File: config.mk
export PLATFORM = asap7
export DESIGN_NAME = my_dmaster
export DESIGN_NICKNAME = d
export VERILOG_FILES = /design/src/rtl/my_dmaster_pkg.sv /design/src/rtl/my_gap_timer.sv /design/src/rtl/my_dmaster.sv
export SDC_FILE = /design/constraint.sdc
export NUM_CORES = 1
export LEC_CHECK = 0
export BUFFER_PORTS_ARGS = -buffer_cell BUFx2_ASAP7_75t_R
export CORE_MARGIN = 1.2
export CORE_UTILIZATION = 55
export CORNER = TC
export CTS_CLUSTER_SIZE = 16
export DETAILED_ROUTE_END_ITERATION = 10
export GPL_TIMING_DRIVEN = 0
export HOLD_SLACK_MARGIN = 5.0
export PLACE_DENSITY_LB_ADDON = 0.25
export SLEW_MARGIN = 20
export SYNTH_ARGS = -nofsm -noshare
export SYNTH_HDL_FRONTEND = slang
export SYNTH_SLANG_ARGS = --single-unit
export TNS_END_PERCENT = 20
File: constraint.sdc
# times in ps, capacitances in fF
create_clock -name csi_clk -period 613 [get_ports csi_clk]
set_clock_uncertainty 5 [all_clocks]
set_input_delay 61.3 -clock csi_clk [delete_from_list [all_inputs] [get_ports csi_clk]]
set_output_delay 61.3 -clock csi_clk [all_outputs]
set_load 0.5 [all_outputs]
File: src/rtl/my_dmaster_pkg.sv
// Shared types and constants for the my_dmaster Avalon-MM write master.
package my_dmaster_pkg;

  typedef enum logic [1:0] {IDLE, WRITE, GAP, DONE} state_t;

  localparam int SENT_W = 16;

  // Counter width that holds GAP_CYCLES-1, never narrower than one bit.
  function automatic int gap_width(input int gap);
    return (gap > 1) ? $clog2(gap) : 1;
  endfunction

endpackage

File: src/rtl/my_gap_timer.sv
// Loadable down-counter that times the idle gap between writes.
module my_gap_timer #(
  parameter int W = 2
) (
  input  logic         csi_clk,
  input  logic         rsi_reset,
  input  logic         load,
  input  logic [W-1:0] value,
  input  logic         enable,
  output logic         zero
);

  logic [W-1:0] count;

  always_ff @(posedge csi_clk) begin
    if (rsi_reset) begin
      count <= '0;
    end else if (load) begin
      count <= value;
    end else if (enable && (count != '0)) begin
      count <= count - 1'b1;
    end
  end

  assign zero = (count == '0);

endmodule

File: src/rtl/my_dmaster.sv
// Avalon-MM write master: issues N_WRITES single-beat writes per start, GAP_CYCLES apart.
module my_dmaster
  import my_dmaster_pkg::*;
#(
  parameter int DATA_W     = 8,
  parameter int ADDR_W     = 4,
  parameter int BASE_ADDR  = 0,
  parameter int N_WRITES   = 16,
  parameter int GAP_CYCLES = 4
) (
  input  logic              csi_clk,
  input  logic              rsi_reset,
  output logic [ADDR_W-1:0] avm_m0_address,
  output logic              avm_m0_write,
  output logic [DATA_W-1:0] avm_m0_writedata,
  input  logic              avm_m0_waitrequest,
  input  logic              coe_m0_start,
  input  logic              coe_m0_abort,
  output logic              coe_m0_busy,
  output logic              coe_m0_done,
  output logic [SENT_W-1:0] coe_m0_sent,
  output logic [1:0]        dbg_state
);

  localparam int                GAP_W    = gap_width(GAP_CYCLES);
  localparam logic [GAP_W-1:0]  GAP_LOAD = GAP_W'((GAP_CYCLES > 0) ? GAP_CYCLES - 1 : 0);
  localparam logic [SENT_W-1:0] LAST_IDX = SENT_W'(N_WRITES - 1);

  state_t            state;
  logic [SENT_W-1:0] index;
  logic              abort_pend;
  logic              abort_now;
  logic              last_write;
  logic              gap_load;
  logic              gap_enable;
  logic              gap_zero;

  // Handshake: a write transfers on a rising edge where avm_m0_write=1 and
  // avm_m0_waitrequest=0; while stalled, address/write/writedata stay frozen.
  assign abort_now  = abort_pend | coe_m0_abort;
  assign last_write = (index == LAST_IDX);
  assign gap_load   = (state == WRITE) && !avm_m0_waitrequest && !last_write &&
                      !abort_now && (GAP_CYCLES != 0);
  assign gap_enable = (state == GAP);

  assign avm_m0_address = ADDR_W'(BASE_ADDR);
  assign dbg_state      = state;

  my_gap_timer #(.W(GAP_W)) u_gap_timer (
    .csi_clk   (csi_clk),
    .rsi_reset (rsi_reset),
    .load      (gap_load),
    .value     (GAP_LOAD),
    .enable    (gap_enable),
    .zero      (gap_zero)
  );

  always_ff @(posedge csi_clk) begin
    if (rsi_reset) begin
      state            <= IDLE;
      index            <= '0;
      abort_pend       <= 1'b0;
      avm_m0_write     <= 1'b0;
      avm_m0_writedata <= '0;
      coe_m0_busy      <= 1'b0;
      coe_m0_done      <= 1'b0;
      coe_m0_sent      <= '0;
    end else begin
      coe_m0_done <= 1'b0;
      if ((state != IDLE) && coe_m0_abort) begin
        abort_pend <= 1'b1;
      end
      case (state)
        IDLE: begin
          if (coe_m0_start) begin
            state            <= WRITE;
            index            <= '0;
            avm_m0_write     <= 1'b1;
            avm_m0_writedata <= '0;
            coe_m0_busy      <= 1'b1;
          end
        end
        WRITE: begin
          // Nothing moves until the slave releases waitrequest.
          if (!avm_m0_waitrequest) begin
            coe_m0_sent      <= coe_m0_sent + 1'b1;
            index            <= index + 1'b1;
            avm_m0_writedata <= DATA_W'(index + 1'b1);
            if (last_write || abort_now) begin
              state        <= DONE;
              avm_m0_write <= 1'b0;
              coe_m0_done  <= 1'b1;
            end else if (GAP_CYCLES == 0) begin
              state <= WRITE;
            end else begin
              state        <= GAP;
              avm_m0_write <= 1'b0;
            end
          end
        end
        GAP: begin
          if (gap_zero) begin
            if (abort_now) begin
              state       <= DONE;
              coe_m0_done <= 1'b1;
            end else begin
              state        <= WRITE;
              avm_m0_write <= 1'b1;
            end
          end
        end
        DONE: begin
          state       <= IDLE;
          coe_m0_busy <= 1'b0;
          abort_pend  <= 1'b0;
        end
        default: state <= IDLE;
      endcase
    end
  end

endmodule

File: asap7_excerpts/config.mk
# Some lines of asap7/config.mk
# A value set with ?= is a default, which the design's own settings replace.
export DONT_USE_CELLS          = *x1p*_ASAP7* *xp*_ASAP7*
export DONT_USE_CELLS          += SDF* ICG*
export IO_PLACER_H             ?= M4
export IO_PLACER_V             ?= M5
export PLACE_DENSITY ?= 0.60
export MIN_ROUTING_LAYER       ?= M2
export MIN_CLK_ROUTING_LAYER   ?= M4
export MAX_ROUTING_LAYER       ?= M7
File: asap7_excerpts/tech.lef
# Some lines of asap7/lef/asap7_tech_1x_201209.lef
LAYER M1
  TYPE ROUTING ;
  DIRECTION VERTICAL ;
  PITCH 0.036 ;
  WIDTH 0.018 ;
END M1
LAYER M2
  TYPE ROUTING ;
  DIRECTION HORIZONTAL ;
  WIDTH 0.018 ;
  PITCH 0.045 0.036 ;
END M2
LAYER M3
  TYPE ROUTING ;
  DIRECTION VERTICAL ;
  PITCH 0.036 ;
  WIDTH 0.018 ;
END M3
LAYER M4
  TYPE ROUTING ;
  DIRECTION HORIZONTAL ;
  PITCH 0.048 ;
  WIDTH 0.024 ;
END M4
LAYER M5
  TYPE ROUTING ;
  DIRECTION VERTICAL ;
  PITCH 0.048 ;
  WIDTH 0.024 ;
END M5
LAYER M6
  TYPE ROUTING ;
  DIRECTION HORIZONTAL ;
  PITCH 0.064 ;
  WIDTH 0.032 ;
END M6
LAYER M7
  TYPE ROUTING ;
  DIRECTION VERTICAL ;
  PITCH 0.064 ;
  WIDTH 0.032 ;
  TYPE ROUTING ;
  DIRECTION VERTICAL ;
END M7
# Some lines of asap7/lef/asap7sc7p5t_28_R_1x_220121a.lef
SITE asap7sc7p5t
  CLASS CORE ;
  SIZE 0.054 BY 0.270 ;
END asap7sc7p5t
File: asap7_excerpts/setRC.tcl
# Some lines of asap7/setRC.tcl
# kohm/um and fF/um, for estimates until the routed wires are extracted.
set_layer_rc -layer M2 -resistance 4.62311E-02 -capacitance 1.84542E-01
set_layer_rc -layer M3 -resistance 3.63251E-02 -capacitance 1.53955E-01
set_layer_rc -layer M4 -resistance 2.03083E-02 -capacitance 1.89434E-01
set_layer_rc -layer M5 -resistance 1.93005E-02 -capacitance 1.71593E-01
set_layer_rc -layer M6 -resistance 1.18619E-02 -capacitance 1.76146E-01
set_layer_rc -layer M7 -resistance 1.25311E-02 -capacitance 1.47030E-01
set_wire_rc -signal -resistance 3.23151E-02 -capacitance 1.73323E-01
set_wire_rc -clock -resistance 5.13971E-02 -capacitance 1.44549E-01
File: asap7_excerpts/cells.lib
/* Parts of the Liberty data used for synthesis and timing (excerpt, values as in the source).
   Cells: for some kinds of gate, the type with the most total area after synthesis of run 1. Some
   cells of the worst setup path after layout of run 1 are included. Some of that path's arcs have
   their delay table, with only the index points near the path's slews and loads. The other tables
   are samples, cut to their first index points. All files have the units and conditions of the
   first. Everything else is left out. */
/* asap7/lib/NLDM/asap7sc7p5t_AO_RVT_TT_nldm_211120.lib.gz */
library (asap7sc7p5t_AO_RVT_TT_nldm_211120) {
  delay_model : table_lookup;
  capacitive_load_unit (1,ff);
  leakage_power_unit : "1pW";
  time_unit : "1ps";
  voltage_unit : "1V";
  nom_temperature : 25;
  nom_voltage : 0.7;
  operating_conditions (PVT_0P7V_25C) {
    process : 1;
    temperature : 25;
    voltage : 0.7;
  }
  cell (AO21x1_ASAP7_75t_R) {
    area : 0.08748;
    leakage_power () {
      value : 121.333;
    }
    pin (Y) {
      direction : output;
      function : "(A1 * A2) + (B)";
      max_capacitance : 46.08;
    }
    pin (A1) {
      direction : input;
      capacitance : 0.556025;
    }
    pin (A2) {
      direction : input;
      capacitance : 0.57002;
    }
    pin (B) {
      direction : input;
      capacitance : 0.570737;
    }
  }
}
/* asap7/lib/NLDM/asap7sc7p5t_INVBUF_RVT_TT_nldm_220122.lib.gz */
library (asap7sc7p5t_INVBUF_RVT_TT_nldm_211120) {
  lu_table_template (delay_template_7x7_x1) {
    variable_1 : input_net_transition;
    variable_2 : total_output_net_capacitance;
  }
  cell (BUFx2_ASAP7_75t_R) {
    area : 0.0729;
    pin (Y) {
      direction : output;
      function : "A";
      max_capacitance : 92.16;
      timing () {
        related_pin : "A";
        timing_sense : positive_unate;
        timing_type : combinational;
        cell_rise (delay_template_7x7_x1) {
          index_1 ("20, 40, 80");
          index_2 ("1.44, 2.88");
          values ( \
            "22.2077, 25.515", \
            "27.6291, 31.04", \
            "34.9755, 38.488" \
          );
        }
      }
    }
    pin (A) {
      direction : input;
      capacitance : 0.534279;
    }
  }
  cell (BUFx3_ASAP7_75t_R) {
    area : 0.08748;
    pin (Y) {
      direction : output;
      function : "A";
      max_capacitance : 92.16;
      timing () {
        related_pin : "A";
        timing_sense : positive_unate;
        timing_type : combinational;
        cell_rise (delay_template_7x7_x1) {
          index_1 ("20, 40, 80");
          index_2 ("2.88, 5.76, 11.52");
          values ( \
            "22.7706, 26.961, 34.7612", \
            "28.069, 32.3295, 40.228", \
            "35.2581, 39.5581, 47.4627" \
          );
        }
      }
    }
    pin (A) {
      direction : input;
      capacitance : 0.62959;
    }
  }
  cell (INVx1_ASAP7_75t_R) {
    area : 0.04374;
    leakage_power () {
      value : 51.1588;
    }
    pin (Y) {
      direction : output;
      function : "!A";
      max_capacitance : 46.08;
      timing () {
        related_pin : "A";
        timing_sense : negative_unate;
        timing_type : combinational;
        cell_rise (delay_template_7x7_x1) {
          index_1 ("20, 40, 80");
          index_2 ("1.44, 2.88, 5.76, 11.52");
          values ( \
            "15.2686, 21.1646, 32.4575, 55.0418", \
            "20.6986, 28.2361, 39.9619, 62.513", \
            "28.1233, 38.7407, 54.3196, 77.9532" \
          );
        }
      }
    }
    pin (A) {
      direction : input;
      capacitance : 0.619928;
    }
  }
}
/* asap7/lib/NLDM/asap7sc7p5t_OA_RVT_TT_nldm_211120.lib.gz */
library (asap7sc7p5t_OA_RVT_TT_nldm_211120) {
  cell (OAI21x1_ASAP7_75t_R) {
    area : 0.11664;
    leakage_power () {
      value : 140.085;
    }
    pin (Y) {
      direction : output;
      function : "(!A1 * !A2) + (!B)";
      max_capacitance : 46.08;
    }
    pin (A1) {
      direction : input;
      capacitance : 1.1124;
    }
    pin (A2) {
      direction : input;
      capacitance : 0.952497;
    }
    pin (B) {
      direction : input;
      capacitance : 1.25069;
    }
  }
}
/* asap7/lib/NLDM/asap7sc7p5t_SEQ_RVT_TT_nldm_220123.lib */
library (asap7sc7p5t_SEQ_RVT_TT_nldm_220123) {
  lu_table_template (delay_template_7x7) {
    variable_1 : input_net_transition;
    variable_2 : total_output_net_capacitance;
  }
  power_lut_template (passive_power_template_7x1) {
    variable_1 : input_transition_time;
  }
  cell (DFFHQNx1_ASAP7_75t_R) {
    area : 0.2916;
    leakage_power () {
      value : 229.737;
    }
    pin (QN) {
      direction : output;
      function : "IQN";
      max_capacitance : 46.08;
      timing () {
        related_pin : "CLK";
        timing_sense : non_unate;
        timing_type : rising_edge;
        cell_fall (delay_template_7x7) {
          index_1 ("20, 40");
          index_2 ("2.88, 5.76");
          values ( \
            "63.9543, 76.3841", \
            "69.5821, 82.014" \
          );
        }
      }
    }
    pin (CLK) {
      direction : input;
      capacitance : 0.474736;
      internal_power () {
        when : "(!D * !QN)";
        fall_power (passive_power_template_7x1) {
          index_1 ("5, 10, 20");
          values ( \
            "0.573837, 0.570405, 0.564506" \
          );
        }
      }
    }
    pin (D) {
      direction : input;
      capacitance : 0.558822;
    }
    ff (IQN,IQNN) {
      clocked_on : "CLK";
      next_state : "!D";
    }
  }
}
/* asap7/lib/NLDM/asap7sc7p5t_SIMPLE_RVT_TT_nldm_211120.lib.gz */
library (asap7sc7p5t_SIMPLE_RVT_TT_nldm_211120) {
  cell (AND3x1_ASAP7_75t_R) {
    area : 0.08748;
    leakage_power () {
      value : 100.76;
    }
    pin (Y) {
      direction : output;
      function : "(A * B * C)";
      max_capacitance : 46.08;
    }
    pin (A) {
      direction : input;
      capacitance : 0.589755;
    }
    pin (B) {
      direction : input;
      capacitance : 0.553015;
    }
    pin (C) {
      direction : input;
      capacitance : 0.55229;
    }
  }
}
=== The excerpt's cells in the synthesized netlist of run 1 ===
{| class="wikitable"
|+ Instances and area
! cell type !! number !! total area (sq um)
|-
| DFFHQNx1 || 40 || 11.664
|-
| INVx1 || 38 || 1.662
|-
| AO21x1 || 18 || 1.575
|-
| OAI21x1 || 13 || 1.516
|-
| AND3x1 || 17 || 1.487
|-
| BUFx2 || 19 || 1.385
|-
| BUFx3 || 3 || 0.262
|-
| types not in the excerpt (23) || 109 || 11.912
|-
| all cells || 257 || 31.464
|}

=== Slew, load and delay along the final worst setup path of run 1 ===
Loads are pin plus wire capacitance. Wire resistance can move a delay away from a plain table lookup.

* Kind: reg2out
* Clock arrival at the launching flip-flop: 54.9 ps

{| class="wikitable"
|+ Arcs
! cell type !! arc !! edges !! wire delay to the input (ps) !! input slew (ps) !! fanout !! output load (fF) !! cell delay (ps) !! arrival at the output (ps)
|-
| DFFHQNx1 || CLK -> QN || rise -> fall || 0.0 || 38.5 || 6 || 4.54 || 76.0 || 131.0
|-
| INVx1 || A -> Y || fall -> rise || 0.6 || 48.0 || 5 || 3.51 || 32.9 || 164.5
|-
| BUFx3 || A -> Y || rise -> rise || 0.3 || 41.6 || 10 || 7.78 || 35.0 || 199.9
|-
| BUFx2 || A -> Y || rise -> rise || 1.0 || 28.5 || 1 || 0.64 || 22.6 || 223.5
|}

* Data arrival time: 223.6 ps
* Required time: 546.7 ps
* Path slack: 323.1 ps

==> impl_summary.md, run 1 <==
Clocking
The clock insertion delay at the later pin of the skew report is 55 ps. Counting along the longest clock path gives a buffer depth of 2. The post-cts resize count is 0. The clock-pin slew on the worst setup and hold paths is 39 ps. TritonCTS built the clock tree. The H-tree depth is 2.

Clock tree synthesis found a total of 40 sinks. The CTS buffer count is 5. The number of hold buffers added after CTS is 0. Post-CTS timing repair inserted 0 buffers for setup. In this run the clock root is driven by a BUFx2_ASAP7_75t_R.

Setup path
The maximum fanout count along the critical path is 10. The slowest stage of the critical path belongs to the cell DFFHQNx1_ASAP7_75t_R. STA classifies the critical path startpoint as a register. Walking the worst path, the cells encountered are INVx1, BUFx3, BUFx2. The data required time at the worst endpoint is 547 ps. STA classifies the critical path endpoint as an output port. The largest stage delay on the critical path is 76 ps. The worst setup path is of the register to output port kind. Data on the critical path arrives at its endpoint at 224 ps.

STA
The number of hold violations in the final report came to 0. The final critical path takes up 47.3% of the cycle. The aggregate negative setup slack is 0 ps.

The count of final max-slew check failures came to 0. Setup repair after global routing left no endpoint under its margin. At the pin with the least slew margin, the transition time is 75.1 ps. Once routing completed, OpenROAD measured the worst setup slack at 323 ps. The highest achievable clock rate is 3.45 GHz. Headroom to the max-slew limit came out at 76.5%. Setup violations remaining at the end of the flow were counted as 0. The shortest period the worst path allows is 290 ps.

Layout
The share of cells above drive strength 1 is 33.6%. The layout-stage area growth over the synthesis result is 15.9%. The finished cells cover 36.5 µm².

The antenna diode count is 0. The final net count is 305. Cells fill 66.6% of the core in the end.

Floorplanning
The starting utilization of the core area is 57.5%. In this run the horizontal extent of the chip is 9.96 µm. The vertical extent of the die is 9.96 µm. The floorplan step defined a die boundary enclosing 99.3 µm². The total number of placement rows is 27.

The count of boundary I/O pins is 38. The floorplan core area is 54.7 µm².

Routing
Dividing the detail-routed via count by the number of cells gives 6.57. The post-route DRC violation count is 0. The routed design has 580 µm of wire. Dividing the detail-routed wire length by the instance count gives 1.63 µm. In this run the remaining antenna-violating nets after routing total 0. The number of search-and-repair iterations in the first detailed-routing pass is 3.

The number of DRC markers after the initial detailed-route iteration is 54. Detailed routing inserted a total of 2333 vias.

Synth
The cell type with the largest total area after synthesis is DFFHQNx1_ASAP7_75t_R. The flip-flop and latch count after synthesis is 40. The fraction of synthesis flops using an asynchronous set or reset pin is 0%. The area share of the leading cell type in the synthesized netlist is 37.1%. For this run, the number of Yosys warnings is 1. The number of standard cells after synthesis is 257. The mean instance size in the synthesized netlist is 0.122 µm².

Summing every instance area after synthesis gives 31.5 µm². For this run, the leading register cell type out of synthesis is DFFHQNx1_ASAP7_75t_R. The share of the Yosys chip area taken by registers is 37.1%.

Sorting the synthesized cells by area gives the leading types as DFFHQNx1_ASAP7_75t_R 37%, INVx1_ASAP7_75t_R 5.3%, AO21x1_ASAP7_75t_R 5.0%. The synthesized netlist contains 30 unique library cells.

Placement
In this run the tool buffered the top-level ports with 33 buffer cells. The worst slack after detailed placement is 321 ps. At the end of routability-driven placement, the weighted congestion stood at 0.567. In this run the cell area measured after placement is 35.6 µm².

Summed over all nets, the half-perimeter wirelength after detailed placement is 442 µm.

Global routing
The pin count of the biggest net entering global routing is 13. Global routing consumed, over all layers together, 7.50% of the routing resources. Summed over all layers, the global routing overflow is 0. The first global-routing pass estimated 975 µm of wire. The via count of the first global-routing pass came to 2168.

Hold path
The class of the most critical hold timing path is input pin to register.

Power
The worst voltage drop across the vdd grid is 1.36 mV. Summed over all cells, the static leakage comes to 34.0 nW. The power per unit of standard cell area is 5330 nW/µm².

Status
The run finished with clean final reports.

Flow run
The number of maximum-capacitance violations is 0.
critical path, delay by kind of cell (launching register included):
kind,cells,cell delay (ps)
flops,1,76
buf+inv,3,91
layout by cell type (no fill, tap or decap):
| cell type | n |
|---|---|
| AND5x1_ASAP7_75t_R | 3 |
| OR3x1_ASAP7_75t_R | 11 |
| OR4x1_ASAP7_75t_R | 11 |
| OA211x2_ASAP7_75t_R | 3 |
| DFFHQNx1_ASAP7_75t_R | 40 |
| OA21x2_ASAP7_75t_R | 3 |
| XNOR2x2_ASAP7_75t_R | 6 |
| BUFx3_ASAP7_75t_R | 3 |
| OR2x2_ASAP7_75t_R | 10 |
| AO32x1_ASAP7_75t_R | 2 |
| BUFx2_ASAP7_75t_R | 57 |
| AO31x2_ASAP7_75t_R | 1 |
| AND2x2_ASAP7_75t_R | 12 |
| AOI211x1_ASAP7_75t_R | 5 |
| AO22x1_ASAP7_75t_R | 1 |
| INVx1_ASAP7_75t_R | 38 |
| NAND2x1_ASAP7_75t_R | 5 |
| OAI21x1_ASAP7_75t_R | 13 |
| NOR2x1_ASAP7_75t_R | 11 |
| AOI221x1_ASAP7_75t_R | 1 |
| OR4x2_ASAP7_75t_R | 2 |
| AOI21x1_ASAP7_75t_R | 5 |
| BUFx10_ASAP7_75t_R | 2 |
| BUFx4f_ASAP7_75t_R | 1 |
| BUFx6f_ASAP7_75t_R | 1 |
| AO221x1_ASAP7_75t_R | 1 |
| AO21x1_ASAP7_75t_R | 18 |
| AND4x1_ASAP7_75t_R | 4 |
| OR5x1_ASAP7_75t_R | 7 |
| NOR3x1_ASAP7_75t_R | 3 |
| AND3x1_ASAP7_75t_R | 17 |
| TIELOx1_ASAP7_75t_R | 4 |
cell usage after synthesis (all sizes together), types with 6 or more instances:
master	number
NOR2	11
OAI21	13
OR4	13
OR5	7
BUF	23
AND2	12
OR2	10
AO21	18
AND3	17
DFFHQN	40
OR3	11
INV	38
XNOR2	6
cells by family after synthesis:
family	after synthesis	synth area share, %
other	1	0.139
flip-flops	40	37.1
AND/OR/NAND/NOR	96	29.2
XOR/XNOR	6	3.06
AO/OA/AOI/OAI	53	19.6
buffers and inverters	61	11.0
final cells by class:
cell class | count | area [µm²]
multi-input cells | 155 | 16.3
well taps | 54 | 1.57
clock buffers | 8 | 0.889
flip-flops and latches | 40 | 11.7
fillers | 321 | 18.3
repair buffers | 33 | 2.41
tie cells | 4 | 0.175
plain buffers | 23 | 1.79
inverters | 38 | 1.66
final timing paths:
kind | startpoint | cells past startpoint | end | slack, ps
setup reg to reg | dbg_state[0] | 5 | coe_m0_sent[15] | 336
hold / removal | rsi_reset | 3 | coe_m0_sent[12] | 37
setup / recovery | dbg_state[1] | 3 | dbg_state[1] | 323
hold reg to reg | avm_m0_writedata[3] | 1 | avm_m0_writedata[3] | 50
registers in the layout, indices dropped and copies added (netlist names):
register,cells
avm_m0_write,1
u_gap_timer.count,2
coe_m0_done,1
abort_pend,1
avm_m0_writedata,7
dbg_state,2
index,9
coe_m0_busy,1
coe_m0_sent,16
through the flow:
step                hold slack, ps  power [mW]  instances
detailed placement            51.5       0.147        347
finish                        36.6       0.194        355
floorplan                     48.8       0.136        260
global route                  34.1       0.201        355
CTS                           34.4       0.195        355
global placement              51.4       0.147        347
routing by layer:
metal | wire length, µm | track usage [%]
M2 | 231 | 17.4
M3 | 272 | 14.0
M4 | 57 | 2.90
M5 | 19 | 2.25
M6 | 0 | 0
M7 | 0 | 0
power by group:
part           internal (mW)  total [mW]  switching [mW]  leakage [nW]
sequential            0.0857      0.0913         0.00566          8.80
combinational         0.0236      0.0522          0.0286          24.1
clock                 0.0249      0.0507          0.0258          1.09
(Power assumes the default switching activity.)
==> inputs of run 2 (changes only) <==
- CORE_UTILIZATION: 55 -> 51
- clock period: 613 -> 255 ps (I/O delays scaled with it)
==> impl_summary.md, run 2 (synthesis results as in run 1) <==
Status
Outcome: complete, but fails checks (was finished clean). The final reports fail on setup timing.

Floorplanning
The floorplan core area came to 58.8 µm² (was 54.7 µm²). The vertical extent of the die was 10.3 µm (was 9.96 µm). The area of the die was 105 µm² (was 99.3 µm²).

The horizontal die dimension is 10.3 µm (was 9.96 µm). The total number of placement rows is 28 (was 27). The starting utilization of the core area was 53.5% (was 57.5%). The count of boundary I/O pins came to 38 (unchanged).

Setup path
The nature of the critical path startpoint was a register (unchanged). The kind of end point of the critical path is a register (was output port). The arrival time reported for the critical path endpoint is 296 ps (was 224 ps). The data required time at the worst endpoint is 289 ps (was 547 ps). The maximum fanout count along the critical path is 5 (was 10). The critical setup path kind is register to register (was register to output port).

Power
The power per unit of standard cell area is 12300 nW/µm² (was 5330 nW/µm²). The switching power is 145 µW (was 60.1 µW). The net switching share of the total power was 31.5% (was 30.9%). The power share of the clock group came to 21.6% (was 26.1%). The internal cell power was 315 µW (was 134 µW). The sequential cell fraction of total power was 46.9% (was 47.0%). The share of power burned in combinational logic is 31.5% (was 26.9%).

The worst voltage drop across the vdd grid is 3.01 mV (was 1.36 mV). The cell leakage power was 35.7 nW (was 34.0 nW). The total power is 460 µW (was 194 µW).

Layout
The share of cells above drive strength 1 is 37.2% (was 33.6%). Leading registers by flop count: coe_m0_sent (16), index (9), avm_m0_writedata (7) (unchanged). The most common cell after layout, fill and taps aside was BUFx2_ASAP7_75t_R (unchanged). The number of flip-flops under the largest register name came to 16 (unchanged). The layout-stage area growth over the synthesis result is 18.9% (was 15.9%). The area of all placed cells without fillers was 37.4 µm² (was 36.5 µm²). Highest-count cells in the layout ignoring fill and taps: 59 x BUFx2_ASAP7_75t_R, 39 x DFFHQNx1_ASAP7_75t_R, 38 x INVx1_ASAP7_75t_R, 17 x AO21x1_ASAP7_75t_R, 16 x AND3x1_ASAP7_75t_R (was 57 x BUFx2_ASAP7_75t_R, 40 x DFFHQNx1_ASAP7_75t_R, 38 x INVx1_ASAP7_75t_R, 18 x AO21x1_ASAP7_75t_R, 17 x AND3x1_ASAP7_75t_R). The final net count is 317 (was 305).

The antenna diode count is 0 (unchanged). The largest register by flop count is coe_m0_sent (unchanged). The non-filler instance count after layout is 368 (was 355).

Placement
The half-perimeter wire length after placement is 433 µm (was 442 µm). The weighted congestion at the end of routability-driven global placement is 0.551 (was 0.567). The standard cell area after detailed placement is 35.6 µm² (about the same). The worst slack after detailed placement is -9.85 ps (was 321 ps). The number of cells in the design after placement is 349 (was 347). The number of buffers added on ports is 33 (unchanged).

STA
The share of the clock period used by the worst path after layout is 103%. The tightest slew margin relative to the limit was 82.3% (was 76.5%). The highest achievable clock rate is 3.81 GHz. The aggregate negative setup slack is -8.44 ps (was 0 ps). The shortest period the worst path allows is 262 ps.

The worst-margin pin slew is 56.5 ps (was 75.1 ps). The minimum setup slack in the final design was -7.40 ps (was 323 ps). Unrepaired setup endpoints after global routing: yes (was no).

The number of hold violations in the final report is 0 (unchanged). The number of setup violations in the final report is 3 (was 0). The count of final max-slew check failures is 0 (unchanged).

Routing
The vias after detailed routing is 2359 (was 2333). The routed via count divided by cell count is 6.41 (was 6.57). The routed wirelength normalized by instance count is 1.61 µm (was 1.63 µm). The post-route DRC violation count is 0 (unchanged). The total length of routed wires is 591 µm (was 580 µm). The number of DRC markers after the initial detailed-route iteration came to 51 (was 54). The number of search-and-repair iterations in the first detailed-routing pass is 4 (was 3). The remaining antenna violation count came to 0 (unchanged).

Clocking
The clock tree buffer depth came to 2 (unchanged). The H-tree depth came to 2 (unchanged). The cell at the root of the clock tree is BUFx2_ASAP7_75t_R (unchanged).

The CTS buffer count was 5 (unchanged). The clock tree from TritonCTS is done (unchanged). The clock-pin slew on the worst setup and hold paths is 37 ps (was 39 ps). The number of clock sinks is 40 (unchanged). The clock insertion delay at the later pin of the skew report is 54 ps (was 55 ps).

Global routing
The wire length of the first global-routing pass came to 985 µm (was 975 µm). The pin count of the biggest net entering global routing is 12 (was 13). The total global routing overflow is 0 (unchanged). The overall global routing resource usage is 7.28% (was 7.50%). The via count of the first global-routing pass is 2261 (was 2168).

Hold path
The class of the most critical hold timing path was input pin to register (unchanged).

Flow run
The number of maximum-capacitance violations is 0 (unchanged).
-- run 2: cell types whose count changed in the layout (fill, tap and decap cells not counted) --
cell / delta
BUFx2_ASAP7_75t_R: +2
DFFHQNx2_ASAP7_75t_R: +1
NOR2x1_ASAP7_75t_R: -1
NOR2x2_ASAP7_75t_R: +1
AO21x1_ASAP7_75t_R: -1
AND3x1_ASAP7_75t_R: -1
BUFx3_ASAP7_75t_R: +11
AO21x2_ASAP7_75t_R: +1
DFFHQNx1_ASAP7_75t_R: -1
BUFx10_ASAP7_75t_R: -1
BUFx4f_ASAP7_75t_R: -1
AND3x2_ASAP7_75t_R: +1
-- run 2: per-layer routing --
layer  vias up  part of all wire, %  wire [µm]  GRT usage (%)
M3         151                   47        277           14.0
M4          24                   10         60           2.57
M5           0                  2.7         16           2.01
M2        1205                   40        236           16.9
M1         979                    -          -              -
M6           0                    0          0              0
M7           -                    0          0              0
-- run 2: power groups by stage --
stage	sequential, mW	clock, mW	combinational (mW)
2_1_floorplan	0.226	0	0.101
3_3_place_gp	0.228	0	0.124
3_5_place_dp	0.228	0	0.125
4_1_cts	0.216	0.100	0.141
5_1_grt	0.216	0.105	0.152
6_report	0.216	0.0995	0.145
-- run 2: critical path, cell delays in order (launching register included) --
cell and delay [ps]:
DFFHQNx1_ASAP7_75t_R 69, OR4x1_ASAP7_75t_R 43, OR4x2_ASAP7_75t_R 53, BUFx6f_ASAP7_75t_R 24, OR5x1_ASAP7_75t_R 42, OAI21x1_ASAP7_75t_R 10
-- run 2: cell type report --
cell class | count | area, µm²
Fill cell | 333 | 21.4
Multi-Input combinational cell | 155 | 16.4
Sequential cell | 40 | 11.7
Timing Repair Buffer | 45 | 3.41
Buffer | 23 | 1.82
Inverter | 38 | 1.66
Tap cell | 56 | 1.63
Clock buffer | 7 | 0.642
Tie cell | 4 | 0.175
-- run 2: metrics by stage --
stage               util (%)  hold slack, ps
finish                  63.6            5.72
global route            63.6            6.15
CTS                     63.3            5.90
detailed placement      60.6            52.5
global placement        60.6            51.8
floorplan                  -            40.5
-- run 2: path summary, 6_finish.rpt --
check,slack (ps),depth (start not counted),startpoint,to
max,-7,5,dbg_state[0],coe_m0_sent[15]
min,6,4,coe_m0_abort,abort_pend
max reg2reg,-7,5,dbg_state[0],coe_m0_sent[15]
min reg2reg,50,1,index[11],index[11]
-- run 2: what timing repair did --
item,in CTS,in global routing
gates resized for setup,3,3
endpoints found under the hold margin,2,1
hold buffers,1,1
cloned,1,0
pin swaps,7,4
setup buffers,8,1
setup endpoints to repair,7,11
==> inputs of run 3 (changes only) <==
- CTS_BUF_LIST: default -> BUFx16f_ASAP7_75t_R
==> impl_summary.md, run 3 (synthesis results as in run 1) <==
Setup path
The nature of the critical path startpoint is a register (unchanged). The arrival time reported for the critical path endpoint came to 276 ps (was 296 ps). CP cell instances: OR4x1, OR4x2, BUFx6f, OR5x1, OAI21x1 (unchanged). The origin of the worst setup path is coe_m0_sent[0] (was dbg_state[0]). The beginning of the worst register-to-register path is coe_m0_sent[0] (was dbg_state[0]). The critical setup path kind is register to register (unchanged). The slowest library cell on the worst path is DFFHQNx1_ASAP7_75t_R (unchanged). The kind of end point of the critical path is a register (unchanged). The maximum fanout count along the critical path is 5 (unchanged). The largest stage delay on the critical path is 60 ps (was 69 ps).

The data required time at the worst endpoint is 275 ps (was 289 ps).

Status
Outcome: complete, but fails checks (unchanged). Failing checks: setup timing (unchanged).

Routing
The routed wirelength normalized by instance count is 1.66 µm (was 1.61 µm). The number of DRC markers after the initial detailed-route iteration is 33 (was 51). The remaining antenna violation count was 0 (unchanged). The vias after detailed routing was 2380 (was 2359).

The post-route DRC violation count was 0 (unchanged). The routed via count divided by cell count came to 6.56 (was 6.41). The number of search-and-repair iterations in the first detailed-routing pass is 4 (unchanged).

The total length of routed wires came to 601 µm (was 591 µm).

STA
The count of final max-slew check failures is 0 (unchanged). Unrepaired setup endpoints after global routing: yes (unchanged). The number of setup violations in the final report is 1 (was 3). The final hold slack is 25.4 ps (was 5.72 ps). The worst-margin pin slew came to 58.2 ps (was 56.5 ps).

The number of hold violations in the final report came to 0 (unchanged). The share of the clock period used by the worst path after layout is 100% (was 103%). The shortest period the worst path allows came to 255 ps (was 262 ps). The highest achievable clock rate is 3.92 GHz (was 3.81 GHz). The minimum setup slack in the final design is -0.257 ps (was -7.40 ps). The tightest slew margin relative to the limit is 81.8% (was 82.3%). The aggregate negative setup slack is -0.257 ps (was -8.44 ps).

Power
The power per unit of standard cell area was 14900 nW/µm² (was 12300 nW/µm²). The worst voltage drop across the vdd grid was 5.51 mV (was 3.01 mV). The cell leakage power is 37.2 nW (was 35.7 nW). The total power is 567 µW (was 460 µW).

Placement
The half-perimeter wire length after placement is 433 µm (unchanged). The weighted congestion at the end of routability-driven global placement is 0.551 (unchanged). The worst slack after detailed placement is -9.85 ps (unchanged). The number of buffers added on ports is 33 (unchanged).

Clocking
The clock tree buffer depth came to 2 (unchanged). The clock tree from TritonCTS is done (unchanged). The cell at the root of the clock tree is BUFx16f_ASAP7_75t_R (was BUFx2_ASAP7_75t_R).

The CTS buffer count is 5 (unchanged). The clock insertion delay at the later pin of the skew report is 40 ps (was 54 ps). The clock-pin slew on the worst setup and hold paths is 11 ps (was 37 ps). The H-tree depth came to 2 (unchanged). The number of clock sinks was 40 (unchanged).

Layout
The share of the core filled with cells came to 64.8% (was 63.6%). Leading registers by flop count: coe_m0_sent (16), index (9), avm_m0_writedata (7) (unchanged). The largest register by flop count is coe_m0_sent (unchanged).

The most common cell after layout, fill and taps aside is BUFx2_ASAP7_75t_R (unchanged). The final net count is 312 (was 317). The layout filler cell count came to 324 (was 333). The share of cells above drive strength 1 came to 36.5% (was 37.2%).

The layout-stage area growth over the synthesis result was 21.1% (was 18.9%). Highest-count cells in the layout ignoring fill and taps: 51 x BUFx2_ASAP7_75t_R, 38 x INVx1_ASAP7_75t_R, 38 x DFFHQNx1_ASAP7_75t_R, 17 x AND3x1_ASAP7_75t_R, 16 x AO21x1_ASAP7_75t_R (was 59 x BUFx2_ASAP7_75t_R, 39 x DFFHQNx1_ASAP7_75t_R, 38 x INVx1_ASAP7_75t_R, 17 x AO21x1_ASAP7_75t_R, 16 x AND3x1_ASAP7_75t_R). The number of flip-flops under the largest register name is 16 (unchanged). The antenna diode count came to 0 (unchanged).

Floorplanning
The vertical extent of the die is 10.3 µm (unchanged). The total number of placement rows is 28 (unchanged). The area of the die came to 105 µm² (unchanged). The starting utilization of the core area was 53.5% (unchanged). The count of boundary I/O pins came to 38 (unchanged).

The floorplan core area is 58.8 µm² (unchanged). The horizontal die dimension is 10.3 µm (unchanged).

Global routing
The via count of the first global-routing pass was 2267 (was 2261). The pin count of the biggest net entering global routing came to 12 (unchanged). The overall global routing resource usage is 7.30% (was 7.28%). The wire length of the first global-routing pass is 979 µm (was 985 µm). The total global routing overflow is 0 (unchanged).

Hold path
The class of the most critical hold timing path is input pin to register (unchanged). The start point of the worst min-delay path is rsi_reset (was coe_m0_abort).

Flow run
The number of maximum-capacitance violations is 0 (unchanged).
run 3: cell count changes in the layout (fill, tap and decap cells not counted), sizes merged:
cell,previous run,this run
BUF,75,68
INV,38,40
run 3: cell type report:
cell class | count | area (µm²) | share of cell area, %
flip-flops and latches | 40 | 11.7 | 30.7
repair buffers | 41 | 3.09 | 8.11
tie cells | 4 | 0.175 | 0.459
clock buffers | 5 | 1.60 | 4.21
well taps | 56 | 1.63 | 4.29
multi-input cells | 155 | 16.4 | 43.0
clock inverters | 2 | 0.102 | 0.268
inverters | 38 | 1.68 | 4.40
plain buffers | 22 | 1.74 | 4.55
run 3: through the flow:
step,area (µm²),cells
after global placement,35.6,349
after CTS,37.5,357
after floorplan,31.6,260
after detailed placement,35.6,349
after global routing,38.1,363
final,38.1,363
run 3: what timing repair did:
item	CTS	global route
setup buffers	1	6
gates resized for setup	3	4
hold buffers	0	0
gates cloned	0	1
endpoints found under the setup margin	4	6
hold endpoints to repair	0	0
pin swaps	1	5
run 3: worst max-delay path: cells and delay by family, from the launching register on:
kind	cells	cell delay, ps
AOI/OAI and AO/OA	1	10
and+or+nand+nor	3	141
buffers and inverters	1	23
DFF	1	60
run 3: routing by layer:
metal	up-vias	GRT usage (%)	routed length, µm
M6	0	0	0
M1	969	-	-
M5	0	2.51	20
M2	1258	16.3	238
M7	-	0	0
M4	25	2.33	56
M3	128	14.4	284
run 3: final timing paths:
path	end	slack, ps	depth (start not counted)
setup / recovery	coe_m0_sent[15]	-0.3	5
hold / removal	coe_m0_sent[12]	25	3
setup reg to reg	coe_m0_sent[15]	-0.3	5
hold reg to reg	index[11]	52	1
run 3: power by group:
part | total, mW | internal, mW | switching, mW
logic | 0.134 | 0.0623 | 0.0719
clock network | 0.210 | 0.137 | 0.0726
registers | 0.223 | 0.211 | 0.0124
total | 0.567 | 0.410 | 0.157
